--- src/rtl/seven_seg_pkg.sv ---
// Shared definitions for the two-digit seven-segment interface: segment codes,
// bus width and the capture FSM state encoding.
package seven_seg_pkg;

  localparam int SEG_W = 7;

  localparam logic [SEG_W-1:0] SEG_0     = 7'h3F;
  localparam logic [SEG_W-1:0] SEG_1     = 7'h06;
  localparam logic [SEG_W-1:0] SEG_2     = 7'h5B;
  localparam logic [SEG_W-1:0] SEG_3     = 7'h4F;
  localparam logic [SEG_W-1:0] SEG_4     = 7'h66;
  localparam logic [SEG_W-1:0] SEG_5     = 7'h6D;
  localparam logic [SEG_W-1:0] SEG_6     = 7'h7D;
  localparam logic [SEG_W-1:0] SEG_7     = 7'h07;
  localparam logic [SEG_W-1:0] SEG_8     = 7'h7F;
  localparam logic [SEG_W-1:0] SEG_9     = 7'h6F;
  localparam logic [SEG_W-1:0] SEG_BLANK = 7'h00;

  typedef enum logic [0:0] {
    WAIT = 1'b0,
    PEND = 1'b1
  } cap_state_t;

endpackage

--- src/rtl/seven_seg_digit_decode.sv ---
// Combinational decode of one active-high segment pattern to a BCD digit.
// Any pattern outside the ten digit codes reports legal=0 with digit 0.
module seven_seg_digit_decode
  import seven_seg_pkg::*;
(
  input  logic [SEG_W-1:0] seg,
  output logic [3:0]       digit,
  output logic             legal
);

  // Pattern lookup; the default arm flags illegal codes
  always_comb begin
    digit = 4'd0;
    legal = 1'b1;
    case (seg)
      SEG_0:   digit = 4'd0;
      SEG_1:   digit = 4'd1;
      SEG_2:   digit = 4'd2;
      SEG_3:   digit = 4'd3;
      SEG_4:   digit = 4'd4;
      SEG_5:   digit = 4'd5;
      SEG_6:   digit = 4'd6;
      SEG_7:   digit = 4'd7;
      SEG_8:   digit = 4'd8;
      SEG_9:   digit = 4'd9;
      default: begin
        digit = 4'd0;
        legal = 1'b0;
      end
    endcase
  end

endmodule

--- src/rtl/seven_seg_capture.sv ---
// Debounced two-digit seven-segment receiver with a valid/ready output.
// Option: define SEVEN_SEG_CAPTURE_BLANK_EN to accept a blank tens digit as 0.
module seven_seg_capture
  import seven_seg_pkg::*;
#(
  parameter int STABLE_CYCLES = 4
) (
  input  logic             clk,
  input  logic             rst,
  input  logic [SEG_W-1:0] seg_a,
  input  logic [SEG_W-1:0] seg_b,
  input  logic             out_ready,
  output logic             out_valid,
  output logic [6:0]       out_value,
  output logic             out_err
);

  localparam logic [3:0] STABLE_CNT = 4'(STABLE_CYCLES);

  logic [2*SEG_W-1:0] sample_s;
  logic [2*SEG_W-1:0] last_sample_r;
  logic [2*SEG_W-1:0] last_emitted_r;
  logic [3:0]         cnt_r;
  logic               have_emitted_r;
  cap_state_t         state_r;

  logic [3:0] tens_digit_s;
  logic       tens_legal_s;
  logic [3:0] ones_digit_s;
  logic       ones_legal_s;
  logic [3:0] tens_val_s;
  logic       tens_ok_s;
  logic [6:0] value_s;
  logic       err_s;
  logic       stable_s;
  logic       fresh_s;

  assign sample_s = {seg_a, seg_b};
  assign stable_s = (cnt_r == STABLE_CNT);
  assign fresh_s  = !have_emitted_r || (last_sample_r != last_emitted_r);

  seven_seg_digit_decode u_dec_tens (
    .seg   (last_sample_r[2*SEG_W-1:SEG_W]),
    .digit (tens_digit_s),
    .legal (tens_legal_s)
  );

  seven_seg_digit_decode u_dec_ones (
    .seg   (last_sample_r[SEG_W-1:0]),
    .digit (ones_digit_s),
    .legal (ones_legal_s)
  );

  // Combine both digits into tens*10+ones; any illegal digit forces 0 with err
  always_comb begin
    tens_val_s = tens_digit_s;
    tens_ok_s  = tens_legal_s;
`ifdef SEVEN_SEG_CAPTURE_BLANK_EN
    if (last_sample_r[2*SEG_W-1:SEG_W] == SEG_BLANK) begin
      tens_val_s = 4'd0;
      tens_ok_s  = 1'b1;
    end else begin
      tens_val_s = tens_digit_s;
      tens_ok_s  = tens_legal_s;
    end
`endif
    if (tens_ok_s && ones_legal_s) begin
      err_s   = 1'b0;
      value_s = {tens_val_s, 3'b000} + {2'b00, tens_val_s, 1'b0} + {3'b000, ones_digit_s};
    end else begin
      err_s   = 1'b1;
      value_s = 7'd0;
    end
  end

  // Input sampler: restart the stability count on any change, saturate at the threshold
  always_ff @(posedge clk) begin
    if (rst) begin
      last_sample_r <= '0;
      cnt_r         <= 4'd0;
    end else if (sample_s != last_sample_r) begin
      last_sample_r <= sample_s;
      cnt_r         <= 4'd1;
    end else if (cnt_r < STABLE_CNT) begin
      cnt_r         <= cnt_r + 4'd1;
    end
  end

  // Output FSM: capture a stable, not-yet-emitted pattern and hold it until accepted
  always_ff @(posedge clk) begin
    if (rst) begin
      state_r        <= WAIT;
      out_valid      <= 1'b0;
      out_value      <= 7'd0;
      out_err        <= 1'b0;
      last_emitted_r <= '0;
      have_emitted_r <= 1'b0;
    end else begin
      case (state_r)
        WAIT: begin
          if (stable_s && fresh_s) begin
            out_value      <= value_s;
            out_err        <= err_s;
            out_valid      <= 1'b1;
            last_emitted_r <= last_sample_r;
            have_emitted_r <= 1'b1;
            state_r        <= PEND;
          end
        end
        PEND: begin
          if (out_ready) begin
            out_valid <= 1'b0;
            state_r   <= WAIT;
          end
        end
        default: begin
          out_valid <= 1'b0;
          state_r   <= WAIT;
        end
      endcase
    end
  end

endmodule

--- config.mk ---
export PLATFORM = asap7
export DESIGN_NAME = seven_seg_capture
export DESIGN_NICKNAME = d
export VERILOG_FILES = /design/src/rtl/seven_seg_pkg.sv /design/src/rtl/seven_seg_digit_decode.sv /design/src/rtl/seven_seg_capture.sv
export SDC_FILE = /design/constraint.sdc
export NUM_CORES = 1
export LEC_CHECK = 0
export BUFFER_PORTS_ARGS = -buffer_cell BUFx2_ASAP7_75t_R
export CORE_AREA = 1 1 9.2 13.5
export CORNER = TC
export CTS_CLUSTER_SIZE = 40
export DETAILED_ROUTE_END_ITERATION = 10
export DIE_AREA = 0 0 10.2 14.5
export PLACE_DENSITY = 0.54
export SYNTH_ARGS = -nofsm -noshare
export SYNTH_HDL_FRONTEND = slang
export SYNTH_SLANG_ARGS = --single-unit
--- constraint.sdc ---
# times in ps, capacitances in fF
create_clock -name clk -period 1470 [get_ports clk]
set_clock_uncertainty 15 [all_clocks]
set_input_delay 73.5 -clock clk [delete_from_list [all_inputs] [get_ports clk]]
set_output_delay 73.5 -clock clk [all_outputs]
set_load 2 [all_outputs]
--- asap7_excerpts/config.mk ---
# From asap7/config.mk (excerpt)
# The design's config.mk overrides what is set with ?=.
export DONT_USE_CELLS          = *x1p*_ASAP7* *xp*_ASAP7*
export DONT_USE_CELLS          += SDF* ICG*
export MIN_ROUTING_LAYER       ?= M2
export MIN_CLK_ROUTING_LAYER   ?= M4
export MAX_ROUTING_LAYER       ?= M7
--- asap7_excerpts/tech.lef ---
# From asap7/lef/asap7_tech_1x_201209.lef (excerpt)
LAYER M2
  TYPE ROUTING ;
  DIRECTION HORIZONTAL ;
  WIDTH 0.018 ;
  PITCH 0.045 0.036 ;
END M2
LAYER M3
  TYPE ROUTING ;
  DIRECTION VERTICAL ;
  PITCH 0.036 ;
  WIDTH 0.018 ;
END M3
LAYER M4
  TYPE ROUTING ;
  DIRECTION HORIZONTAL ;
  PITCH 0.048 ;
  WIDTH 0.024 ;
END M4
LAYER M5
  TYPE ROUTING ;
  DIRECTION VERTICAL ;
  PITCH 0.048 ;
  WIDTH 0.024 ;
END M5
LAYER M6
  TYPE ROUTING ;
  DIRECTION HORIZONTAL ;
  PITCH 0.064 ;
  WIDTH 0.032 ;
END M6
LAYER M7
  TYPE ROUTING ;
  DIRECTION VERTICAL ;
  PITCH 0.064 ;
  WIDTH 0.032 ;
  TYPE ROUTING ;
  DIRECTION VERTICAL ;
END M7
# From asap7/lef/asap7sc7p5t_28_R_1x_220121a.lef (excerpt)
SITE asap7sc7p5t
  CLASS CORE ;
  SIZE 0.054 BY 0.270 ;
END asap7sc7p5t
--- asap7_excerpts/setRC.tcl ---
# From asap7/setRC.tcl (excerpt)
# kohm/um and fF/um, for estimates until the routed wires are extracted.
set_layer_rc -layer M2 -resistance 4.62311E-02 -capacitance 1.84542E-01
set_layer_rc -layer M3 -resistance 3.63251E-02 -capacitance 1.53955E-01
set_layer_rc -layer M4 -resistance 2.03083E-02 -capacitance 1.89434E-01
set_layer_rc -layer M5 -resistance 1.93005E-02 -capacitance 1.71593E-01
set_layer_rc -layer M6 -resistance 1.18619E-02 -capacitance 1.76146E-01
set_layer_rc -layer M7 -resistance 1.25311E-02 -capacitance 1.47030E-01
set_wire_rc -signal -resistance 3.23151E-02 -capacitance 1.73323E-01
set_wire_rc -clock -resistance 5.13971E-02 -capacitance 1.44549E-01
--- asap7_excerpts/cells.lib ---
/* Excerpt of the cell library that the flow read, with its values unchanged. Cells: for some kinds
   of gate, the type with the most total area after synthesis. It also covers part of the worst
   setup path after synthesis. Some of that path's arcs have their delay table, with only the index
   points near the path's slews and loads. Where several tables fit an arc's edges, the slowest sets
   its delay; tables that set no delay on this path are left out. All files have the units and
   conditions of the first. Everything else is left out. */
/* asap7/lib/NLDM/asap7sc7p5t_AO_RVT_TT_nldm_211120.lib.gz */
library (asap7sc7p5t_AO_RVT_TT_nldm_211120) {
  delay_model : table_lookup;
  capacitive_load_unit (1,ff);
  leakage_power_unit : "1pW";
  time_unit : "1ps";
  voltage_unit : "1V";
  input_threshold_pct_fall : 50;
  input_threshold_pct_rise : 50;
  nom_temperature : 25;
  nom_voltage : 0.7;
  output_threshold_pct_fall : 50;
  output_threshold_pct_rise : 50;
  slew_lower_threshold_pct_fall : 10;
  slew_lower_threshold_pct_rise : 10;
  slew_upper_threshold_pct_fall : 90;
  slew_upper_threshold_pct_rise : 90;
  operating_conditions (PVT_0P7V_25C) {
    process : 1;
    temperature : 25;
    voltage : 0.7;
  }
  lu_table_template (delay_template_7x7_x1) {
    variable_1 : input_net_transition;
    variable_2 : total_output_net_capacitance;
  }
  cell (AO221x1_ASAP7_75t_R) {
    area : 0.1458;
    pin (Y) {
      direction : output;
      function : "(A1 * A2) + (B1 * B2) + (C)";
      timing () {
        related_pin : "B1";
        timing_sense : positive_unate;
        timing_type : combinational;
        when : "(A1 * !A2 * B2 * !C)";
        cell_fall (delay_template_7x7_x1) {
          index_1 ("5, 10, 20");
          index_2 ("0.72, 1.44");
          values ( \
            "26.8855, 30.4785", \
            "28.1389, 31.7204", \
            "30.8034, 34.3809" \
          );
        }
      }
    }
    pin (A1) {
      direction : input;
      capacitance : 0.47191;
      rise_capacitance : 0.464921;
      fall_capacitance : 0.47191;
    }
    pin (A2) {
      direction : input;
      capacitance : 0.437606;
      rise_capacitance : 0.435392;
      fall_capacitance : 0.437606;
    }
    pin (B1) {
      direction : input;
      capacitance : 0.517836;
      rise_capacitance : 0.517645;
      fall_capacitance : 0.517836;
    }
    pin (B2) {
      direction : input;
      capacitance : 0.484954;
      rise_capacitance : 0.484954;
      fall_capacitance : 0.479405;
    }
    pin (C) {
      direction : input;
      capacitance : 0.481658;
      rise_capacitance : 0.475252;
      fall_capacitance : 0.481658;
    }
  }
}
/* asap7/lib/NLDM/asap7sc7p5t_INVBUF_RVT_TT_nldm_220122.lib.gz */
library (asap7sc7p5t_INVBUF_RVT_TT_nldm_211120) {
  lu_table_template (delay_template_7x7_x1) {
    variable_1 : input_net_transition;
    variable_2 : total_output_net_capacitance;
  }
  cell (INVx1_ASAP7_75t_R) {
    area : 0.04374;
    pin (Y) {
      direction : output;
      function : "!A";
      timing () {
        related_pin : "A";
        timing_sense : negative_unate;
        timing_type : combinational;
        cell_fall (delay_template_7x7_x1) {
          index_1 ("40, 80, 160");
          index_2 ("1.44, 2.88");
          values ( \
            "17.8226, 24.5832", \
            "23.7179, 33.1966", \
            "31.2389, 44.3655" \
          );
        }
      }
    }
    pin (A) {
      direction : input;
      capacitance : 0.619928;
      rise_capacitance : 0.619928;
      fall_capacitance : 0.619647;
    }
  }
}
/* asap7/lib/NLDM/asap7sc7p5t_OA_RVT_TT_nldm_211120.lib.gz */
library (asap7sc7p5t_OA_RVT_TT_nldm_211120) {
  lu_table_template (delay_template_7x7_x1) {
    variable_1 : input_net_transition;
    variable_2 : total_output_net_capacitance;
  }
  cell (OA211x2_ASAP7_75t_R) {
    area : 0.11664;
    leakage_power () {
      value : 158.446;
    }
    pin (Y) {
      direction : output;
      function : "(A1 * B * C) + (A2 * B * C)";
      timing () {
        related_pin : "C";
        timing_sense : positive_unate;
        timing_type : combinational;
        when : "(A1 * A2 * B)";
        cell_fall (delay_template_7x7_x1) {
          index_1 ("20, 40, 80, 160");
          index_2 ("1.44, 2.88");
          values ( \
            "42.104, 46.1781", \
            "49.774, 53.8421", \
            "64.0913, 68.2256", \
            "86.499, 91.0953" \
          );
        }
      }
    }
    pin (A1) {
      direction : input;
      capacitance : 0.488092;
      rise_capacitance : 0.483123;
      fall_capacitance : 0.488092;
    }
    pin (A2) {
      direction : input;
      capacitance : 0.516908;
      rise_capacitance : 0.516651;
      fall_capacitance : 0.516908;
    }
    pin (B) {
      direction : input;
      capacitance : 0.393812;
      rise_capacitance : 0.393812;
      fall_capacitance : 0.387549;
    }
    pin (C) {
      direction : input;
      capacitance : 0.404454;
      rise_capacitance : 0.404454;
      fall_capacitance : 0.395856;
    }
  }
}
/* asap7/lib/NLDM/asap7sc7p5t_SEQ_RVT_TT_nldm_220123.lib */
library (asap7sc7p5t_SEQ_RVT_TT_nldm_220123) {
  lu_table_template (delay_template_7x7) {
    variable_1 : input_net_transition;
    variable_2 : total_output_net_capacitance;
  }
  cell (DFFHQNx1_ASAP7_75t_R) {
    area : 0.2916;
    leakage_power () {
      value : 229.737;
    }
    pin (QN) {
      direction : output;
      function : "IQN";
      timing () {
        related_pin : "CLK";
        timing_sense : non_unate;
        timing_type : rising_edge;
        cell_fall (delay_template_7x7) {
          index_1 ("5, 10");
          index_2 ("2.88, 5.76");
          values ( \
            "58.9449, 71.3712", \
            "60.6831, 73.1098" \
          );
        }
      }
    }
    pin (CLK) {
      direction : input;
      capacitance : 0.474736;
      rise_capacitance : 0.474467;
      fall_capacitance : 0.474736;
    }
    pin (D) {
      direction : input;
      capacitance : 0.558822;
      rise_capacitance : 0.558822;
      fall_capacitance : 0.555706;
    }
    ff (IQN,IQNN) {
      clocked_on : "CLK";
      next_state : "!D";
    }
  }
}
/* asap7/lib/NLDM/asap7sc7p5t_SIMPLE_RVT_TT_nldm_211120.lib.gz */
library (asap7sc7p5t_SIMPLE_RVT_TT_nldm_211120) {
  lu_table_template (delay_template_7x7_x1) {
    variable_1 : input_net_transition;
    variable_2 : total_output_net_capacitance;
  }
  cell (AND2x2_ASAP7_75t_R) {
    area : 0.08748;
    leakage_power () {
      value : 149.786;
    }
    pin (Y) {
      direction : output;
      function : "(A * B)";
    }
    pin (A) {
      direction : input;
      capacitance : 0.483326;
      rise_capacitance : 0.483326;
      fall_capacitance : 0.470103;
    }
    pin (B) {
      direction : input;
      capacitance : 0.526322;
      rise_capacitance : 0.526025;
      fall_capacitance : 0.526322;
    }
  }
  cell (FAx1_ASAP7_75t_R) {
    area : 0.20412;
    pin (CON) {
      direction : output;
      function : "(!A * !B) + (!A * !CI) + (!B * !CI)";
    }
    pin (SN) {
      direction : output;
      function : "(A * B * !CI) + (A * !B * CI) + (!A * B * CI) + (!A * !B * !CI)";
      timing () {
        related_pin : "A";
        timing_sense : positive_unate;
        timing_type : combinational;
        when : "(!B * CI)";
        cell_rise (delay_template_7x7_x1) {
          index_1 ("5, 10, 20");
          index_2 ("2.88, 5.76");
          values ( \
            "73.3335, 124.16", \
            "74.8086, 125.671", \
            "77.3553, 128.314" \
          );
        }
      }
    }
    pin (A) {
      direction : input;
      capacitance : 1.82696;
      rise_capacitance : 1.82329;
      fall_capacitance : 1.82696;
    }
    pin (B) {
      direction : input;
      capacitance : 1.99671;
      rise_capacitance : 1.99586;
      fall_capacitance : 1.99671;
    }
    pin (CI) {
      direction : input;
      capacitance : 1.49446;
      rise_capacitance : 1.4923;
      fall_capacitance : 1.49446;
    }
  }
  cell (NAND2x2_ASAP7_75t_R) {
    area : 0.1458;
    pin (Y) {
      direction : output;
      function : "(!A) + (!B)";
      timing () {
        related_pin : "A";
        timing_sense : negative_unate;
        timing_type : combinational;
        cell_rise (delay_template_7x7_x1) {
          index_1 ("10, 20");
          index_2 ("1.44, 2.88, 5.76");
          values ( \
            "12.0015, 14.9962, 20.89", \
            "15.6461, 18.69, 24.5359" \
          );
        }
      }
    }
    pin (A) {
      direction : input;
      capacitance : 1.92205;
      rise_capacitance : 1.92205;
      fall_capacitance : 1.84754;
    }
    pin (B) {
      direction : input;
      capacitance : 2.03952;
      rise_capacitance : 2.03814;
      fall_capacitance : 2.03952;
    }
  }
  cell (OR2x2_ASAP7_75t_R) {
    area : 0.08748;
    pin (Y) {
      direction : output;
      function : "(A) + (B)";
      timing () {
        related_pin : "A";
        timing_sense : positive_unate;
        timing_type : combinational;
        cell_rise (delay_template_7x7_x1) {
          index_1 ("10, 20, 40");
          index_2 ("1.44, 2.88");
          values ( \
            "20.4722, 23.8963", \
            "23.8738, 27.2537", \
            "29.8404, 33.2585" \
          );
        }
      }
    }
    pin (A) {
      direction : input;
      capacitance : 0.506717;
      rise_capacitance : 0.495458;
      fall_capacitance : 0.506717;
    }
    pin (B) {
      direction : input;
      capacitance : 0.520764;
      rise_capacitance : 0.520764;
      fall_capacitance : 0.519559;
    }
  }
  cell (XNOR2x2_ASAP7_75t_R) {
    area : 0.16038;
    leakage_power () {
      value : 236.537;
    }
    pin (Y) {
      direction : output;
      function : "(A * B) + (!A * !B)";
    }
    pin (A) {
      direction : input;
      capacitance : 0.972655;
      rise_capacitance : 0.968393;
      fall_capacitance : 0.972655;
    }
    pin (B) {
      direction : input;
      capacitance : 0.940348;
      rise_capacitance : 0.940348;
      fall_capacitance : 0.83577;
    }
  }
}
* Yosys cells after proc, flatten, opt, wreduce, memory -nomap -nowiden *
Index checks and enable logic that the tools add are counted.

storage, ports and cells
  bits in writable memories = 0
  logic and storage cells = 63
  output and inout bits = 9
  memories kept = 0
  bits in latches = 0
  register bits after elaboration = 43
  bits in read-only memories = 0

operators by class
  eq/ne operators = 25
  bitwise operators = 1
  multipliers = 0
  multiplexer cells = 14
  shifts and indexed selects = 0
  reductions and logical operators = 10
  $lt $le $gt $ge = 1
  divide/modulo/power cells = 0
  add/sub/neg operators = 3

operators with widths
  operator               number
  $eq A7 B7 Y1 const B   14
  $pmux W4 S9            2
  $eq A7 B3 Y1 const B   4
  $ne A14 B14 Y1         2
  $reduce_or A10 Y1      2
  $eq A7 B6 Y1 const B   2
  $mux W1                9
  $add A7 B4 Y7          1
  $add A7 B5 Y7          1
  $mux W7                1
  $add A4 B1 Y4 const B  1
  $eq A4 B3 Y1 const B   1
  $lt A4 B3 Y1 const B   1
  $ne A2 B2 Y1 const B   2
  $pmux W1 S2            2
  $reduce_and A2 Y1      2
  $logic_and A1 B1 Y1    2
  $reduce_bool A2 Y1     1
  $reduce_or A2 Y1       1
  $logic_not A1 Y1       1
  $logic_or A1 B1 Y1     1
  $not A1 Y1             1

* Logic depth before layout (Yosys ltp) *
  word-level depth = 5
  depth in mapped cells = 12

* Modules after synthesis *
Synthesis repeated with hierarchy kept, for this count alone.

unflattened totals
  cells, all modules = 288
  area total of the unflattened synthesis = 37.164 µm²

by module, submodules not included
  module                  times used  sequential area each (µm²)  cells an instance  area each (µm²)
  seven_seg_capture       1           12.539                      222                31.041
  seven_seg_digit_decode  2           0.000                       33                 3.062

* Least setup slack after synthesis *
No wires, ideal clock.

  path kind = reg-to-reg
  start point = register last_sample_r[13]
  end point = register out_value[5]
  arrival = 517.1 ps
  path slack = 917.6 ps
  path buffers = 1
  setup time = 20.3 ps
  clock period less this slack = 552.4 ps
  stages on the path, launching flop included = 12
  cells stage by stage = DFFHQNx1 -> OR2x6 -> OR5x2 -> NAND2x1 -> OR2x2 -> BUFx2 -> FAx1 -> INVx1 -> OA211x2 -> AO221x1 -> OA33x2 -> NAND2x2

on the way
  cells in the longest elaborated chain, start to end = 5

RTL lines
  element                                                      line                                                   text
  start: declaration                                           seven_seg_capture.sv:21                                logic [2*SEG_W-1:0] last_sample_r;
  start signal: assignment                                     seven_seg_capture.sv:82                                last_sample_r <= sample_s;
  $eq A7 B7 Y1 (tied with other cells)                         seven_seg_digit_decode.sv:15                           case (seg)
  $pmux W4 S9 / $reduce_or A10 Y1 (equally long branches)      -
  $add A7 B5 Y7 / $mux W1 (equally long branches)              seven_seg_capture.sv:69, seven_seg_digit_decode.sv:15
  $add A7 B4 Y7 / $logic_and A1 B1 Y1 (equally long branches)  seven_seg_capture.sv:69, seven_seg_capture.sv:67
  $mux W7                                                      seven_seg_capture.sv:67                                if (tens_ok_s && ones_legal_s) begin
  end signal: assignment                                       seven_seg_capture.sv:102                               out_value <= value_s;
  end: declaration                                             seven_seg_capture.sv:14                                output logic [6:0] out_value,

Parallel ways exist; a longest one is shown, timed or not.
A chain may end at the register's enable or synchronous reset.

* Worst setup path after layout *
  start point = register last_sample_r[10]
  end point = register out_value[5]

Same word-level chain as after synthesis.

* Cells and area after synthesis, for the excerpt's cell types *
cells by type
  cell                           number  area of all instances (µm²)
  DFFHQNx1                       43      12.539
  XNOR2x2                        16      2.566
  AND2x2                         24      2.100
  OA211x2                        17      1.983
  INVx1                          37      1.618
  AO221x1                        4       0.583
  OR2x2                          4       0.350
  NAND2x2                        2       0.292
  FAx1                           1       0.204
  types not in the excerpt (37)  154     17.059
  total                          302     39.293

* Worst setup path after synthesis, arc by arc *
No wires, ideal clock.

launch
  path kind = reg-to-reg
  clock arrival at the launching flip-flop = 0.0 ps

arcs
  cell      pins       edge in and out  input slew (ps)  load capacitance (fF)  arc delay (ps)  output arrival (ps)
  DFFHQNx1  CLK -> QN  rise -> fall     0.0              4.77                   65.3            65.3
  OR2x6     A -> Y     fall -> fall     46.9             2.83                   37.8            103.2
  OR5x2     E -> Y     fall -> fall     12.1             4.01                   65.6            168.8
  NAND2x1   B -> Y     fall -> rise     29.8             2.15                   22.8            191.6
  OR2x2     A -> Y     rise -> rise     29.6             0.53                   24.6            216.2
  BUFx2     A -> Y     rise -> rise     8.1              3.07                   22.0            238.2
  FAx1      A -> SN    rise -> rise     17.5             4.60                   107.1           345.3
  INVx1     A -> Y     rise -> fall     131.9            2.15                   34.4            379.7
  OA211x2   C -> Y     fall -> fall     40.6             0.52                   47.4            427.1
  AO221x1   B1 -> Y    fall -> fall     12.5             1.44                   32.4            459.4
  OA33x2    A2 -> Y    fall -> fall     17.2             1.85                   44.5            503.9
  NAND2x2   A -> Y     fall -> rise     18.5             0.56                   13.2            517.1

end of the path
  arrival = 517.1 ps
  data required time = 1434.7 ps
  path slack = 917.6 ps

==> summary.txt <==
Status
  – Outcome: finished clean

Min path
  – Hold Crit Class: in -> reg

Worst setup path
  – Max incr delay on CP: 116 ps
  – Crit-path max FO: 9
  – Most frequent CP cell: INVx1
  – Worst path cell trace: INVx1 -> OR5x2 -> NAND2x1 -> OR2x2 -> FAx1 -> INVx1 -> OA211x2 -> AO221x1 -> OA33x2 -> NAND2x2
  – CP Data Arrival Time: 605 ps
  – Setup crit end kind: flip-flop
  – Crit-path slowest cell: FAx1
  – Startpoint Class: flip-flop
  – WS Path Type: reg -> reg
  – Critical Path RT: 1503 ps

Power and ir drop
  – Lkg Pwr: 38.0 nW
  – Switching power: 0.0000187 W
  – Net Sw Frac: 0.288
  – VDD IR max: 363 µV
  – Internal: 0.0000463 W
  – Share of power burned in registers: 0.559
  – Combinational share of power: 0.107
  – P per Cell Area: 1510 nW/µm²
  – Clock Power Share: 0.334

Route
  – Per-cell routed wire length: 1.98 µm
  – First-pass DRT Iterations: 4
  – Routed Antenna Nets: 0
  – Iteration-0 DRC count of the detailed router: 66
  – Via/cell ratio: 6.49
  – Via count: 2641
  – DR DRC count: 0
  – Total Wirelength: 804 µm

Yosys
  – Cell taking the most area after synthesis: DFFHQNx1
  – Cells after Synth: 302
  – Mapped cell area: 39.3 µm²
  – Main area contributors after synthesis: DFFHQNx1 (32%), XNOR2x2 (6.5%), AND2x2 (5.3%)
  – Syn nets: 320
  – FFs w/ async S/R, synth: 0
  – Synth top area share: 0.319
  – Sequential share of the synthesized area: 0.319
  – Synthesis-stage register bit count: 43
  – Synth warnings: 1
  – Dominant synthesized flop cell: DFFHQNx1
  – Cell variety after synth: 46
  – Syn avg cell area: 0.130 µm²

Timing
  – Peak Freq: 1.75 GHz
  – Crit share post-route: 0.389
  – Setup TNS: 0 ps
  – Fin. max-slew vios: 0
  – Slew headroom: 0.219
  – Least-Margin Pin Slew: 250 ps
  – Final-report setup violation count: 0
  – Fin. Hold Viols: 0
  – Min cycle time layout: 572 ps
  – Hold Slack: 16.9 ps
  – RSZ-0062 raised after global routing: no

Die
  – CORE AREA: 101 µm²
  – Site Rows: 46
  – Total I/O pin count: 26
  – Full die area: 148 µm²
  – Initial core utilization: 0.388
  – Die W: 10.2 µm
  – Die Y: 14.5 µm

Clock network
  – Clock-pin slew on the worst setup and hold paths: 30 ps
  – Clock Latency Late Sink: 60 ps
  – H-tree levels: 2
  – CTS tree: done
  – Root Buffer: BUFx4
  – CTS max path bufs: 2
  – CTS Sinks: 43
  – Resized Gates After CTS: 0
  – Post-CTS Hold Buffers: 0
  – TritonCTS buffer count: 5
  – Post-CTS setup buffers: 0

Place
  – Post-DP HPWL: 627 µm
  – Port Buffer Count: 25
  – DP Cell Count: 399
  – Placer Congestion: 0.552
  – Placed Instance Area: 42.0 µm²

Global routing
  – First-pass GRT wire length: 1260 µm
  – GRT Total Usage: 0.0694
  – Largest net degree at the start of global routing: 38
  – Number of global-route vias before repair: 2626
  – Remaining global-route overflow: 0

Flow run
  – Max Cap Viol: 0

Layout
  – Final instance area: 43.1 µm²
  – Non-Filler Instances: 407
  – Synth-to-layout area growth: 9.65%
  – Layout cell share with drive strength beyond 1: 0.422
  – Nets@finish: 332
  – Antenna cell count: 0
## logic make-up (layout without fill, tap and decap cells)
| group | count (synthesis) | after routing | share of synthesized area |
|---|---|---|---|
| adders and majority gates | 2 | 2 | 0.00853 |
| AOI/OAI and AO/OA | 63 | 63 | 0.200 |
| and+or+nand+nor | 111 | 111 | 0.280 |
| buffers and inverters | 57 | 70 | 0.0861 |
| xor gates and xnor gates | 26 | 26 | 0.106 |
| DFF | 43 | 43 | 0.319 |
## power by group through the flow
stage	Combinational [W]	Sequential, W	Clock, W
finish	0.00000696	0.0000363	0.0000217
global route	0.00000733	0.0000364	0.0000230
CTS	0.00000702	0.0000364	0.0000222
detailed placement	0.00000701	0.0000378	0
global placement	0.00000702	0.0000378	0
floorplan	0.00000688	0.0000367	0
## per-layer routing
metal  vias up  wire length [µm]  track usage
M7           -                 0            0
M6           0                 0            0
M5           0                24       0.0209
M4          26                39       0.0179
M3         101               480        0.173
M2        1443               260        0.117
M1        1071                 -            -
## area by class of cell
cell class              instances  area [µm²]
well taps                      92        2.68
repair buffers                 25        1.82
multi-input cells             202        23.4
clock inverters                 3       0.539
flip-flops and latches         43        12.5
clock buffers                   5       0.510
inverters                      37        1.62
fillers                       531        58.2
## through the flow
step | worst slack (ps) | power, W | utilization
finish | 898 | 0.0000650 | 0.425
CTS | 901 | 0.0000656 | 0.425
floorplan | 918 | 0.0000436 | -
detailed placement | 901 | 0.0000448 | 0.415
global placement | 906 | 0.0000448 | 0.415
global route | 881 | 0.0000668 | 0.425
## worst max-delay path: cells and delay by family (launching register included)
family | cells | cell delay (ps)
and+or+nand+nor | 4 | 141
AOI/OAI and AO/OA | 3 | 130
adders and majority gates | 1 | 116
buffers and inverters | 2 | 74
DFF | 1 | 83
## synth_stat cells (4+ instances only)
cell	number
INVx1	37
DFFHQNx1	43
AND4x1	7
AND5x1	4
AO221x1	4
OAI21x1	4
XNOR2x2	16
OR2x2	4
NAND2x1	17
OR3x1	15
AO22x1	5
OR4x1	9
NOR2x1	11
AO21x1	5
XOR2x2	10
OA21x2	10
BUFx2	13
OA211x2	17
AND2x2	24
OAI22x1	5
AOI21x1	4
## placed cells by master, fill, tap and decap left out, types with 2 or more instances in the layout
cell / synthesis / routed
OR5x2: 3 / 3
AO22x1: 5 / 5
OA211x2: 17 / 17
AO221x1: 4 / 4
OR3x1: 15 / 15
NOR2x1: 11 / 11
NAND2x2: 2 / 2
XNOR2x2: 16 / 16
OAI21x1: 4 / 4
AND3x1: 2 / 2
AND4x1: 7 / 7
INVx1: 37 / 37
OR5x1: 3 / 3
OA21x2: 10 / 10
AND2x2: 24 / 24
BUFx2: 13 / 25
NAND2x1: 17 / 17
OR4x1: 9 / 9
NOR3x1: 2 / 2
AOI211x1: 3 / 3
AOI21x1: 4 / 4
OR2x2: 4 / 4
AO21x1: 5 / 5
AND5x1: 4 / 4
BUFx4: 0 / 5
XOR2x2: 10 / 10
OAI22x1: 5 / 5
DFFHQNx1: 43 / 43
## flip-flops by register name (all words and copies together) (netlist names)
signal and count:
last_sample_r 14, out_value 7, last_emitted_r 14, out_valid 1
out_err 1, state_r 1, have_emitted_r 1, cnt_r 4
## final timing paths
path | startpoint | cells past startpoint | end | slack (ps)
worst min-delay path | seg_b[2] | 2 | last_sample_r[2] | 17
worst max register to register | last_sample_r[10] | 10 | out_value[5] | 898
worst max-delay path | last_sample_r[10] | 10 | out_value[5] | 898
worst min register to register | cnt_r[2] | 1 | cnt_r[2] | 38
No activity file was read; power rests on OpenSTA's default activity.
